**src/rtl/alu_pkg.sv**
```systemverilog
// Shared ALU opcodes plus the limb sequencer's command and state encodings.
// The helper derives the carry fed into the lowest limb for each command kind.
package alu_pkg;

    typedef enum logic [2:0] {
        ALU_ADD = 3'b000,
        ALU_SUB = 3'b001
    } alu_opc_e;

    typedef enum logic [1:0] {
        ADD = 2'b00,
        SUB = 2'b01,
        ADC = 2'b10,
        SBC = 2'b11
    } seq_op_e;

    typedef enum logic [1:0] {
        IDLE = 2'b00,
        RUN  = 2'b01,
        DONE = 2'b10
    } seq_state_e;

    // Subtraction runs as a + ~b + cin, so SUB starts with carry 1 and SBC with ~borrow.
    function automatic logic init_carry(input seq_op_e op, input logic cin);
        case (op)
            ADD:     return 1'b0;
            SUB:     return 1'b1;
            ADC:     return cin;
            SBC:     return ~cin;
            default: return 1'b0;
        endcase
    endfunction

endpackage

```
**src/rtl/alu_limb_seq.sv**
```systemverilog
// Wide ADD/SUB/ADC/SBC sequencer: drives the shared ALU one limb per cycle, LS limb first.
// Latency: accept, NLIMBS RUN cycles, then result held until res_ready; cmd_ready only in IDLE.
// Backpressure: result and flags are frozen while res_valid && !res_ready; no command queueing.
module alu_limb_seq
    import alu_pkg::*;
#(
    parameter int REG_WIDTH = 16,
    parameter int NLIMBS    = 4
) (
    input  logic                        clk,
    input  logic                        rst_n,
    input  logic                        cmd_valid,
    output logic                        cmd_ready,
    input  logic [1:0]                  cmd_op,
    input  logic                        cmd_cin,
    input  logic [NLIMBS*REG_WIDTH-1:0] cmd_a,
    input  logic [NLIMBS*REG_WIDTH-1:0] cmd_b,
    output logic                        res_valid,
    input  logic                        res_ready,
    output logic [NLIMBS*REG_WIDTH-1:0] res_data,
    output logic                        res_c,
    output logic                        res_v,
    output logic                        res_z,
    output logic [REG_WIDTH-1:0]        alu_ra,
    output logic [REG_WIDTH-1:0]        alu_rb,
    output logic                        alu_cin,
    output logic [2:0]                  alu_opc,
    input  logic [REG_WIDTH-1:0]        alu_out,
    input  logic                        alu_c,
    input  logic                        alu_v
);

    localparam int WW = NLIMBS * REG_WIDTH;
    localparam int IW = (NLIMBS > 1) ? $clog2(NLIMBS) : 1;
    localparam logic [IW-1:0] LAST = IW'(NLIMBS - 1);

    seq_state_e      state;
    seq_op_e         op_in;
    logic [WW-1:0]   a_sh, b_sh, a_nx, b_nx, b_in;
    logic [IW-1:0]   idx;
    logic            is_sub;
    logic            zacc;
    logic            limb_zero;

    assign op_in     = seq_op_e'(cmd_op);
    assign b_in      = cmd_op[0] ? ~cmd_b : cmd_b;
    assign a_nx      = a_sh >> REG_WIDTH;
    assign b_nx      = b_sh >> REG_WIDTH;
    assign limb_zero = (alu_out == '0);

    assign cmd_ready = (state == IDLE);
    assign res_valid = (state == DONE);
    assign alu_opc   = ALU_ADD;

    // Operand shifters keep the next limb at the bottom so the ALU ports load from flops.
    always_ff @(posedge clk or negedge rst_n) begin
        if (!rst_n) begin
            state    <= IDLE;
            a_sh     <= '0;
            b_sh     <= '0;
            idx      <= '0;
            is_sub   <= 1'b0;
            zacc     <= 1'b0;
            res_data <= '0;
            res_c    <= 1'b0;
            res_v    <= 1'b0;
            res_z    <= 1'b0;
            alu_ra   <= '0;
            alu_rb   <= '0;
            alu_cin  <= 1'b0;
        end else begin
            case (state)
                IDLE: begin
                    if (cmd_valid) begin
                        a_sh    <= cmd_a;
                        b_sh    <= b_in;
                        alu_ra  <= cmd_a[REG_WIDTH-1:0];
                        alu_rb  <= b_in[REG_WIDTH-1:0];
                        alu_cin <= init_carry(op_in, cmd_cin);
                        idx     <= '0;
                        zacc    <= 1'b1;
                        is_sub  <= cmd_op[0];
                        state   <= RUN;
                    end
                end
                RUN: begin
                    res_data[idx*REG_WIDTH +: REG_WIDTH] <= alu_out;
                    zacc <= zacc & limb_zero;
                    idx  <= idx + 1'b1;
                    a_sh <= a_nx;
                    b_sh <= b_nx;
                    if (idx == LAST) begin
                        res_v   <= alu_v;
                        res_c   <= is_sub ^ alu_c;
                        res_z   <= zacc & limb_zero;
                        alu_ra  <= '0;
                        alu_rb  <= '0;
                        alu_cin <= 1'b0;
                        state   <= DONE;
                    end else begin
                        alu_ra  <= a_nx[REG_WIDTH-1:0];
                        alu_rb  <= b_nx[REG_WIDTH-1:0];
                        alu_cin <= alu_c;
                    end
                end
                DONE: begin
                    if (res_ready) begin
                        state <= IDLE;
                    end
                end
                default: state <= IDLE;
            endcase
        end
    end

endmodule

```
**config.mk**
```make
export PLATFORM = ihp-sg13g2
export DESIGN_NAME = alu_limb_seq
export DESIGN_NICKNAME = d
export VERILOG_FILES = /design/src/rtl/alu_pkg.sv /design/src/rtl/alu_limb_seq.sv
export SDC_FILE = /design/constraint.sdc
export NUM_CORES = 1
export LEC_CHECK = 0
export ABC_AREA = 1
export BUFFER_PORTS_ARGS = -buffer_cell sg13g2_buf_2
export CAP_MARGIN = 20
export CORE_MARGIN = 22
export CORE_UTILIZATION = 39
export DETAILED_ROUTE_END_ITERATION = 8
export PLACE_DENSITY = 0.68
export SLEW_MARGIN = 5
export SYNTH_ARGS = -nofsm -noshare
export SYNTH_HDL_FRONTEND = slang
export SYNTH_SLANG_ARGS = --single-unit
```
**constraint.sdc**
```tcl
create_clock -name clk -period 1.1 [get_ports clk]
set_input_delay 0.11 -clock clk [delete_from_list [all_inputs] [get_ports clk]]
set_output_delay 0.11 -clock clk [all_outputs]
set_load 0.01 [all_outputs]
```
# After elaboration in Yosys (flattened, before gate mapping)

Index checks and enable logic that the tools add are counted.
Widths: inputs -> output; s select.

Add/sub/neg operators: 2
Equality and inequality tests: 9
Shift operators: 2
Multiplexer cells: 24
Bitwise gates (word level): 4
Reduce and logical (&&, ||, !) cells: 8

Operators with widths:

| operator                 | number |
|---|---|
| $pmux 64 s2              | 2 |
| $mux 64                  | 3 |
| $bwmux 64                | 1 |
| $mux 16                  | 4 |
| $not 64->64              | 1 |
| $pmux 16 s2              | 2 |
| $shift 16x34->64 const A | 1 |
| $shiftx 16x34->64        | 1 |
| $neg 6->34               | 1 |
| $logic_not 16->1         | 1 |
| $eq 2x2->1 const B       | 4 |
| $mux 2                   | 4 |
| $pmux 2 s3               | 1 |
| $reduce_and 2->1         | 3 |
| $eq 2x1->1 const B       | 2 |
| $logic_not 2->1          | 2 |
| $ne 2x2->1 const B       | 2 |
| $pmux 1 s2               | 2 |
| $pmux 1 s4               | 1 |
| $pmux 2 s2               | 1 |
| $mux 1                   | 3 |
| $reduce_and 3->1         | 1 |
| $add 2x1->2 const B      | 1 |
| $ne 2x1->1 const B       | 1 |
| 4 further kinds          | 4 |

Flip-flop bits (word level): 234
Logic and storage cells: 62

# Depth between registers and ports, before layout

Gate-level depths: netlist of the first run.

Word-level depth: 4
Depth in mapped cells: 9

# Worst setup path after synthesis of the first run

Ideal clock, no wire load.

Kind: register -> register
From: register state[0]
To: register res_data[11]
Data arrival time: 766 ps
Path slack: 207 ps
Cell stages (with the launch flop): 9
Buffers on the path: 4
Period minus slack after synthesis: 893 ps
Cells stage by stage: dfrbpq_1 > buf_8 > inv_8 > nor2_2 > buf_8 > nand3_1 > buf_4 > buf_8 > o21ai_1

Word-level cells in the longest chain between the ends: 1

Ends and longest elaborated chain:

| element                        | line               | source |
|---|---|---|
| start: declaration             | alu_limb_seq.sv:37 | `seq_state_e state;` |
| start signal: assignment       | alu_limb_seq.sv:58 | `state <= IDLE;` |
| start signal: assignment       | alu_limb_seq.sv:83 | `state <= RUN;` |
| start signal: assignment       | alu_limb_seq.sv:99 | `state <= DONE;` |
| $eq 2x1->1                     | alu_limb_seq.sv:72 | `case (state)` |
| end signal: indexed assignment | alu_limb_seq.sv:87 | `res_data[idx*REG_WIDTH +: REG_WIDTH] <= alu_out;` |
| end: declaration               | alu_limb_seq.sv:20 | `output logic [NLIMBS*REG_WIDTH-1:0] res_data,` |

No other way between the ends.
A chain may end at the register's enable or synchronous reset.

# Worst setup path in the final report of the first run

From: register state[0]
To: register alu_ra[5]

Word-level cells in the longest chain between the ends: 3
Elaborated cells on any way between the ends: 6
Classes of those cells: 2 x eq/ne; 1 x mux; 3 x reduce/logical

Ends and longest elaborated chain:

| element                                                          | line                | source |
|---|---|---|
| $eq 2x1->1 or $logic_not 2->1 (tied branches)                    | alu_limb_seq.sv:72  |  |
| $reduce_bool 2->1 (no source line) or $ne 2x2->1 (tied branches) | n/a                 |  |
| $reduce_and 2->1 (no source line)                                | n/a                 |  |
| end signal: assignment                                           | alu_limb_seq.sv:77  | `alu_ra <= cmd_a[REG_WIDTH-1:0];` |
| end signal: assignment                                           | alu_limb_seq.sv:101 | `alu_ra <= a_nx[REG_WIDTH-1:0];` |
| end: declaration                                                 | alu_limb_seq.sv:24  | `output logic [REG_WIDTH-1:0] alu_ra,` |

Parallel ways exist; a longest one is shown, timed or not.

==> impl_metrics.yaml, run 1 <==
global_route:
  grt_pass1_vias: 8553
  globalRouteTotalUtil_pct: 8.23
  antenna_found_initial: 0
  grt_pass1_wl_um: 61400
  grt.overflow.total: 0
  grt_max_degree: 9
clock_tree:
  clock_latency_ns: 0.31
  cts_root_buffer: "buf_8"
  numCtsBuffers: 31
  cts_tree: "built"
  clk_path_buf_depth: 3
  cts.htree.levels: 2
  cts_sinks: 202
  clkTransAtPathRegs_ns: 0.03
critical_path:
  r2r_start: "state[0]$_DFFE_PN0P_"
  required_ns: 1.26
  reg2regPathDepth: 8
  path_class: "flip-flop to flip-flop"
  endpoint_kind: "flip-flop"
  critPathArrivalTime_ns: 1.22
  cp_max_fo: 8
  critPathLaunchType: "flip-flop"
  critPathLaunch: "state[0]$_DFFE_PN0P_"
route:
  wl_per_cell_um: 28.5
  ant_nets: 0
  wirelength_metal2_um: 21600
  viasPerCell: 5.70
  firstDrtPassIters: 4
  drtIter0Drc: 373
  drc: 0
  dr_wl_metal3_um: 19200
  dr_wl_metal4_um: 407
  route.final.wire_length_um: 41200
  vias: 8234
finish:
  drive_above_1_share_pct: 27.8
  finalNonFillerCells: 1445
  diodes: 0
  nFillCells: 2420
  syn2layout_area_growth_pct: 30.6
  nNetsFinal: 1597
power_and_ir_drop:
  p_leak_nw: 1500
  p_int_mw: 23.5
  ir_drop_v: 0.0315
  p_comb_share_pct: 32.1
  p_sw_mw: 9.04
  p_clk_share_pct: 19.2
  p_seq_share_pct: 48.6
  swShare_pct: 27.7
  power_density_nw_per_um2: 1440
timing:
  finalCritPeriodShare_pct: 96.9
  slew-limit-headroom_pct: 89.8
  finalCriticalPeriod_ns: 1.07
  worst_slew_pin_slew_ns: 0.255
  hold_violations: 0
  setup_viol_count_final: 0
  rsz0062_at_grt: "yes"
  drv_fanout: 0
  skew_ns: 0.0133
  setup_tns_ns: 0
  worst_slack_ns: 0.0342
  fmax_mhz: 938
  drv_slew: 0
synthesis:
  syn_inst: 1029
  synth_area_leaders: "dfrbpq_1, o21ai_1, nand2_1, a21oi_1, inv_1"
  synth_seq_area_share_pct: 57.2
  syn_area_sq_um: 17300
  ys_ff_latch: 202
  synth_common_cells: "o21ai_1, dfrbpq_1, nand2_1, a21oi_1, inv_1"
  syn_avg_cell_area_sq_um: 16.8
  yosysMostFrequentCell: "o21ai_1"
  ys_types: 23
  yosysWarningCount: 1
  synth_top_area_share_pct: 57.2
  yosysTopAreaCell: "dfrbpq_1"
  synth_ff_type: "dfrbpq_1"
floorplanning:
  io_pins: 258
  coreArea_sq_um: 43700
  std_cell_rows: 55
  nWellTaps: 0
  start_util_pct: 39.6
  die_w_um: 255
  die_height_um: 255
  dieArea_sq_um: 64800
placed_design:
  io_buffers: 254
  dp.cells: 1380
  globalplace.congestion: 0.603
  place_ws_ns: -0.0575
  dp_hpwl_um: 33500
outcome:
  status: "complete, no violations"
flow_run:
  cap_violations: 0
worst_hold_path:
  hold_depth: 3
  hp-start: "cmd_b[55]"
  hold_class: "input port to flip-flop"
## kinds of logic after synthesis
kind of cell,count (synthesis),synth area share [%]
AO/OA/AOI/OAI,365,19.6
XOR/XNOR,49,4.11
multiplexers,1,0.105
other,1,0.0419
flip-flops,202,57.2
buffers and inverters,185,9.32
AND/OR/NAND/NOR,226,9.62
## power groups by stage
stage	clock network [mW]	logic [mW]	registers, mW
final	6.27	10.5	15.8
after global routing	6.59	11.6	16.1
after CTS	6.35	10.1	15.9
after detailed placement	0	9.99	15.9
after global placement	0	9.77	15.9
after floorplan	0	5.74	15.9
## cell usage in the layout, fill, tap and decap left out
cell type and instances:
a21o_1 15, a21oi_1 123, a22oi_1 16, buf_1 76
buf_16 30, buf_2 298, buf_4 29, buf_8 36
dfrbpq_1 201, dfrbpq_2 1, dlygate4sd3_1 24, inv_1 102
inv_2 1, inv_4 2, inv_8 1, mux2_1 1
nand2_1 151, nand2_2 3, nand2b_1 3, nand3_1 7
nor2_1 60, nor2_2 1, nor3_1 1, o21ai_1 211
tielo 3, xnor2_1 14, xor2_1 35
## worst paths after layout
check                      slack [ns]                       end
setup / recovery                 0.03     alu_ra[5]$_DFFE_PN0P_
hold / removal                   0.02      b_sh[55]$_DFFE_PN0P_
setup reg to reg                 0.03     alu_ra[5]$_DFFE_PN0P_
hold reg to reg                  0.29      b_sh[55]$_DFFE_PN0P_
max in group asynchronous        0.43  res_data[31]$_DFFE_PN0P_
min in group asynchronous        0.24  res_data[15]$_DFFE_PN0P_
## per-stage QoR
| step | area [sq um] | util [%] | power [mW] | hold WS (ns) |
|---|---|---|---|---|
| global route | 22600 | 51.7 | 34.3 | 0.00271 |
| global placement | 20600 | 47.0 | 25.6 | 0.274 |
| detailed placement | 20600 | 47.0 | 25.9 | 0.278 |
| finish | 22600 | 51.7 | 32.6 | 0.0211 |
| CTS | 22400 | 51.2 | 32.3 | 0.000649 |
| floorplan | 17300 | - | 21.7 | 0.207 |
## worst max-delay path, stage by stage, from the launching register on
cell and delay [ns]:
dfrbpq_2 0.24, inv_8 0.04, nor2_2 0.13, buf_1 0.11
nand2_2 0.07, inv_4 0.06, buf_4 0.12, nand2_1 0.06
a22oi_1 0.10
## state kept, by name, indices dropped and copies added, names as in the netlist
| signal | flops |
|---|---|
| alu_rb | 16 |
| idx | 2 |
| res_data | 64 |
| res_c | 1 |
| zacc | 1 |
| b_sh | 48 |
| is_sub | 1 |
| res_z | 1 |
| res_v | 1 |
| alu_ra | 16 |
| a_sh | 48 |
| state | 2 |
| alu_cin | 1 |
## layer usage
metal / vias to the layer above / global-route usage, % / share of wire (%)
Metal3: 101 / 13.8 / 47
Metal2: 3770 / 19.7 / 52
Metal4: 2 / 0 / 0.99
Metal1: 4361 / - / -
Metal5: - / 0 / 0.017
## layout make-up
cell class | instances | area [sq um] | area share (%)
sequential | 202 | 9900 | 43.8
multi-input combinational | 641 | 5800 | 25.7
timing repair buffer | 459 | 4840 | 21.4
clock buffer | 34 | 1430 | 6.34
inverter | 106 | 602 | 2.67
tie | 3 | 21.8 | 0.0963
## repair_timing
item                       4_1_cts  5_1_grt
pin swaps                        0        5
setup endpoints to repair       26       92
resized for setup                2       38
hold buffers                    23        1
setup buffers                    0        7
hold endpoints to repair        23        1
(Power assumes the default switching activity.)
==> run 2, diff against run 1 <==
--- a/config.mk
+++ b/config.mk
@@ -10,8 +10,10 @@
 export CAP_MARGIN = 20
 export CORE_MARGIN = 22
 export CORE_UTILIZATION = 39
+export CTS_BUF_LIST = sg13g2_buf_8
 export DETAILED_ROUTE_END_ITERATION = 8
 export PLACE_DENSITY = 0.68
+export REMOVE_ABC_BUFFERS = 1
 export SLEW_MARGIN = 5
 export SYNTH_ARGS = -nofsm -noshare
 export SYNTH_HDL_FRONTEND = slang
==> impl_metrics.yaml, run 2 (same netlist as run 1, synthesis figures left out) <==
clock_tree:
  numCtsBuffers: 31
  clock_latency_ns: 0.27
  clk_path_buf_depth: 3
  clkTransAtPathRegs_ns: 0.03
  cts_root_buffer: "buf_8"
  cts_tree: "built"
  cts.htree.levels: 2
  cts_sinks: 202
floorplanning:
  nWellTaps: 0
  die_height_um: 255
  dieArea_sq_um: 64800
  start_util_pct: 39.6
  die_w_um: 255
  std_cell_rows: 55
  io_pins: 258
  coreArea_sq_um: 43700
placed_design:
  place_ws_ns: -0.0562
  globalplace.congestion: 0.563
  dp_hpwl_um: 33300
  io_buffers: 254
global_route:
  antenna_found_initial: 0
  grt_max_degree: 9
  globalRouteTotalUtil_pct: 8.28
  grt_pass1_vias: 8779
  grt.overflow.total: 0
  grt_pass1_wl_um: 62000
timing:
  fmax_mhz: 953
  whs_ns: 0.0203
  drv_fanout: 0
  drv_slew: 0
  rsz0062_at_grt: "yes"
  setup_viol_count_final: 0
  worst_slew_pin_slew_ns: 0.255
  finalCriticalPeriod_ns: 1.05
  slew-limit-headroom_pct: 89.8
  finalCritPeriodShare_pct: 95.4
  skew_ns: 0.00665
  worst_slack_ns: 0.0506
  hold_violations: 0
critical_path:
  path_common_cell: "buf_2"
  critPathMaxStageDelay_ns: 0.21
  path_class: "flip-flop to flip-flop"
  required_ns: 1.26
  critPathArrivalTime_ns: 1.21
  crit_chain: "inv_1, o21ai_1, buf_2, buf_8, buf_2, buf_2, a21oi_1, a21o_1"
  endpoint_kind: "flip-flop"
  critPathLaunchType: "flip-flop"
  cp_slowest_cell: "dfrbpq_2"
  cp_max_fo: 8
power_and_ir_drop:
  swShare_pct: 28.5
  p_seq_share_pct: 51.4
  p_leak_nw: 1510
  ir_drop_v: 0.0399
  p_clk_share_pct: 13.2
  power_density_nw_per_um2: 1400
  p_sw_mw: 8.73
  p_int_mw: 21.9
  p_comb_share_pct: 35.4
route:
  drc: 0
  firstDrtPassIters: 4
  route.final.wire_length_um: 41400
  vias: 8271
  drtIter0Drc: 410
  wl_per_cell_um: 28.9
  viasPerCell: 5.77
  ant_nets: 0
flow_run:
  cap_violations: 0
finish:
  final_cell_mix: "buf_2, o21ai_1, dfrbpq_1, nand2_1, a21oi_1"
  syn2layout_area_growth_pct: 26.4
  drive_above_1_share_pct: 29.1
  largest_reg_flops: 64
  final_common_cell: "buf_2"
  diodes: 0
  regArea_sq_um: 9900
  nFillCells: 2537
  top_register: "res_data"
  multi_input_area_sq_um: 5810
  nNetsFinal: 1585
  top_regs: "res_data (64), a_sh (48), b_sh (48)"
outcome:
  status: "complete, no violations"
worst_hold_path:
  hold_class: "input port to flip-flop"
-- run 2: area by class of cell --
type                    count  area share [%]
clock buffers              33            3.56
clock inverters             2          0.0746
repair buffers            447            21.7
inverters                 106            2.75
tie cells                   3          0.0995
multi-input cells         641            26.6
flip-flops and latches    202            45.3
-- run 2: final timing paths --
check | from | slack (ns) | cells past startpoint | endpoint
hold / removal | cmd_a[48] | 0.02 | 3 | a_sh[48]$_DFFE_PN0P_
max in group asynchronous | rst_n | 0.56 | 4 | a_sh[40]$_DFFE_PN0P_
setup reg to reg | state[1]$_DFFE_PN0P_ | 0.05 | 8 | a_sh[27]$_DFFE_PN0P_
setup / recovery | state[1]$_DFFE_PN0P_ | 0.05 | 8 | a_sh[27]$_DFFE_PN0P_
min in group asynchronous | rst_n | 0.14 | 2 | b_sh[61]$_DFFE_PN0P_
hold reg to reg | res_data[15]$_DFFE_PN0P_ | 0.29 | 2 | res_data[15]$_DFFE_PN0P_
-- run 2: worst max-delay path: cells and delay by family (launching register included) --
family	cells	cell delay [ns]
DFF	1	0.21
AOI/OAI and AO/OA	3	0.20
buffers and inverters	5	0.54
-- run 2: power groups by stage --
stage          registers (mW)  clock network (mW)  logic [mW]
2_1_floorplan            15.8                   0        4.60
3_3_place_gp             15.8                   0        10.2
3_5_place_dp             15.8                   0        10.4
4_1_cts                  15.8                4.09        10.5
5_1_grt                  16.0                4.34        12.1
6_report                 15.8                4.04        10.8
-- run 2: through the flow --
stage                     area, sq um  power (mW)  setup TNS [ns]  std cells  utilization, %
after floorplan                 16300        20.4         -428.15        952               -
after global placement          20700        26.0          -0.750       1384            47.3
after detailed placement        20700        26.3           -1.19       1384            47.3
after CTS                       21600        30.4               0       1430            49.5
after global routing            21900        32.4         -0.0564       1434            50.0
final                           21900        30.6               0       1434            50.0
-- run 2: routing by layer --
metal / wire (um) / part of all wire, % / vias to the layer above / track usage, %
Metal1: - / - / 4346 / -
Metal2: 22400 / 54 / 3825 / 20.5
Metal3: 18400 / 44 / 100 / 13.3
Metal4: 603 / 1.5 / 0 / 0.0471
Metal5: 0 / 0 / - / 0
-- run 2: timing repair --
action                                  4_1_cts  5_1_grt
endpoints found under the setup margin       75      108
endpoints found under the hold margin        10        2
hold buffers                                 10        2
pin swaps                                     1        6
setup buffers                                 1        2
gates resized for setup                       2       42
==> run 3, diff against run 2 <==
--- a/config.mk
+++ b/config.mk
@@ -8,7 +8,6 @@
 export ABC_AREA = 1
 export BUFFER_PORTS_ARGS = -buffer_cell sg13g2_buf_2
 export CAP_MARGIN = 20
-export CORE_MARGIN = 22
 export CORE_UTILIZATION = 39
 export CTS_BUF_LIST = sg13g2_buf_8
 export DETAILED_ROUTE_END_ITERATION = 8
==> impl_metrics.yaml, run 3 (same netlist as run 1, synthesis figures left out) <==
critical_path:
  endpoint_kind: "flip-flop"
  critical_path.top_delay_family: "buffers and inverters"
  cp_max_fo: 8
  reg2reg_to: "res_data[0]$_DFFE_PN0P_"
  path_class: "flip-flop to flip-flop"
  r2r_slack_ns: 0.07
  critPathLaunchType: "flip-flop"
  cp_slowest_cell: "dfrbpq_2"
  crit_cells: 8
  critPathArrivalTime_ns: 1.17
  critPathMaxStageDelay_ns: 0.24
  r2r_start: "state[0]$_DFFE_PN0P_"
  path_buf_inv: 4
  crit_chain: "inv_8, nor2_2, buf_2, nand3_1, buf_4, buf_2, nand2_1, o21ai_1"
  reg2regPathDepth: 8
  required_ns: 1.24
  path_common_cell: "buf_2"
timing:
  rsz0062_at_grt: "yes"
  setup_viol_count_final: 0
  drv_fanout: 0
  skew_ns: 0.00620
  finalCritPeriodShare_pct: 93.9
  drv_slew: 0
  slew-limit-headroom_pct: 90.4
  fmax_mhz: 968
  finalCriticalPeriod_ns: 1.03
  hold_violations: 0
  worst_slew_pin_slew_ns: 0.241
route:
  firstDrtPassIters: 5
  dr_wl_metal4_um: 692
  viasPerCell: 5.74
  vias: 8267
  dr_wl_metal3_um: 17000
  wl_per_cell_um: 27.6
  route.final.wire_length_um: 39800
  wirelength_metal2_um: 22000
  drtIter0Drc: 421
  drc: 0
  ant_nets: 0
global_route:
  globalRouteTotalUtil_pct: 8.52
  grt_pass1_wl_um: 60500
  grt_pass1_vias: 8705
  grt_max_degree: 9
  antenna_found_initial: 0
  grt.overflow.total: 0
worst_hold_path:
  hp-start: "cmd_a[57]"
  holdPathEnd: "a_sh[57]$_DFFE_PN0P_"
  hold_depth: 3
  hold_class: "input port to flip-flop"
finish:
  top_regs: "res_data (64), a_sh (48), b_sh (48)"
  syn2layout_area_growth_pct: 25.1
  finalNonFillerCells: 1440
  drive_above_1_share_pct: 28.1
  final_area_sq_um: 21600
  nNetsFinal: 1591
  diodes: 0
  top_register: "res_data"
  fin_util_pct: 49.5
  largest_reg_flops: 64
  final_cell_mix: "buf_2, o21ai_1, dfrbpq_1, nand2_1, a21oi_1"
  final_common_cell: "buf_2"
floorplanning:
  nWellTaps: 0
  std_cell_rows: 55
  start_util_pct: 39.6
  coreArea_sq_um: 43700
  die_height_um: 246
  die_w_um: 246
  io_pins: 258
  dieArea_sq_um: 60300
power_and_ir_drop:
  power_density_nw_per_um2: 1390
  ir_drop_v: 0.0252
  p_leak_nw: 1510
clock_tree:
  clkTransAtPathRegs_ns: 0.03
  cts_tree: "built"
  clk_path_buf_depth: 3
  clock_latency_ns: 0.27
  cts_sinks: 202
  cts_root_buffer: "buf_8"
  numCtsBuffers: 31
  cts.htree.levels: 2
outcome:
  status: "complete, no violations"
flow_run:
  cap_violations: 0
placed_design:
  io_buffers: 254
  globalplace.congestion: 0.531
  dp_hpwl_um: 31900
  dp.cells: 1394
  postPlaceCellArea_sq_um: 20600
-- run 3: cell types whose count changed in the layout (fill, tap and decap cells not counted), sizes merged --
cell and change:
buf +7, dlygate4sd3 -1
-- run 3: worst max-delay path by stage --
stage / startpoint / end / slack [ns]
6_report: state[0]$_DFFE_PN0P_ / res_data[0]$_DFFE_PN0P_ / 0.07
5_1_grt: state[0]$_DFFE_PN0P_ / b_sh[36]$_DFFE_PN0P_ / -0.02
4_1_cts: state[0]$_DFFE_PN0P_ / alu_rb[8]$_DFFE_PN0P_ / 0.02
3_5_place_dp: state[0]$_DFFE_PN0P_ / alu_rb[8]$_DFFE_PN0P_ / -0.01
3_3_place_gp: state[0]$_DFFE_PN0P_ / b_sh[34]$_DFFE_PN0P_ / 0.003
2_1_floorplan: state[0]$_DFFE_PN0P_ / a_sh[47]$_DFFE_PN0P_ / -2.74
-- run 3: where the power goes --
group          internal [mW]  switching (mW)
Combinational           4.44            5.73
Sequential              14.7            1.05
Clock                   2.22            1.81
Total                   21.4            8.58
-- run 3: stage by stage --
step / setup TNS (ns) / hold slack [ns] / total power, mW / setup WS (ns)
2_1_floorplan: -428.15 / 0.207 / 20.4 / -2.74
4_1_cts: 0 / 0.00178 / 30.0 / 0.0243
3_3_place_gp: 0 / 0.275 / 25.6 / 0.00343
5_1_grt: -0.111 / 0.00169 / 31.8 / -0.0234
3_5_place_dp: -0.0612 / 0.280 / 25.9 / -0.0145
6_report: 0 / 0.0297 / 30.0 / 0.0672
-- run 3: worst register-to-register path, delay by kind of cell (launching register included) --
family                 cells  stage delay [ns]
and+or+nand+nor            3             0.21
AOI/OAI and AO/OA          1             0.06
DFF                        1             0.24
buffers and inverters      4             0.40
-- run 3: final cells by class --
| type | instances | area [sq um] |
|---|---|---|
| multi-input cells | 641 | 5810 |
| repair buffers | 453 | 4530 |
| inverters | 106 | 602 |
| tie cells | 3 | 21.8 |
| flip-flops and latches | 202 | 9900 |
| clock buffers | 33 | 778 |
| fillers | 2582 | 22100 |
| clock inverters | 2 | 18.1 |
-- run 3: repair_timing --
action,in CTS,in global routing
pin swaps,1,1
hold buffers,9,2
setup buffers,0,0
endpoints found under the hold margin,9,2
endpoints found under the setup margin,25,52
resized for setup,2,26
-- run 3: routing by layer --
metal	vias to the layer above	track usage, %	share of wire, %
Metal2	3790	21.9	55
Metal1	4353	-	-
Metal5	-	0	0
Metal3	124	13.1	43
Metal4	0	0	1.7
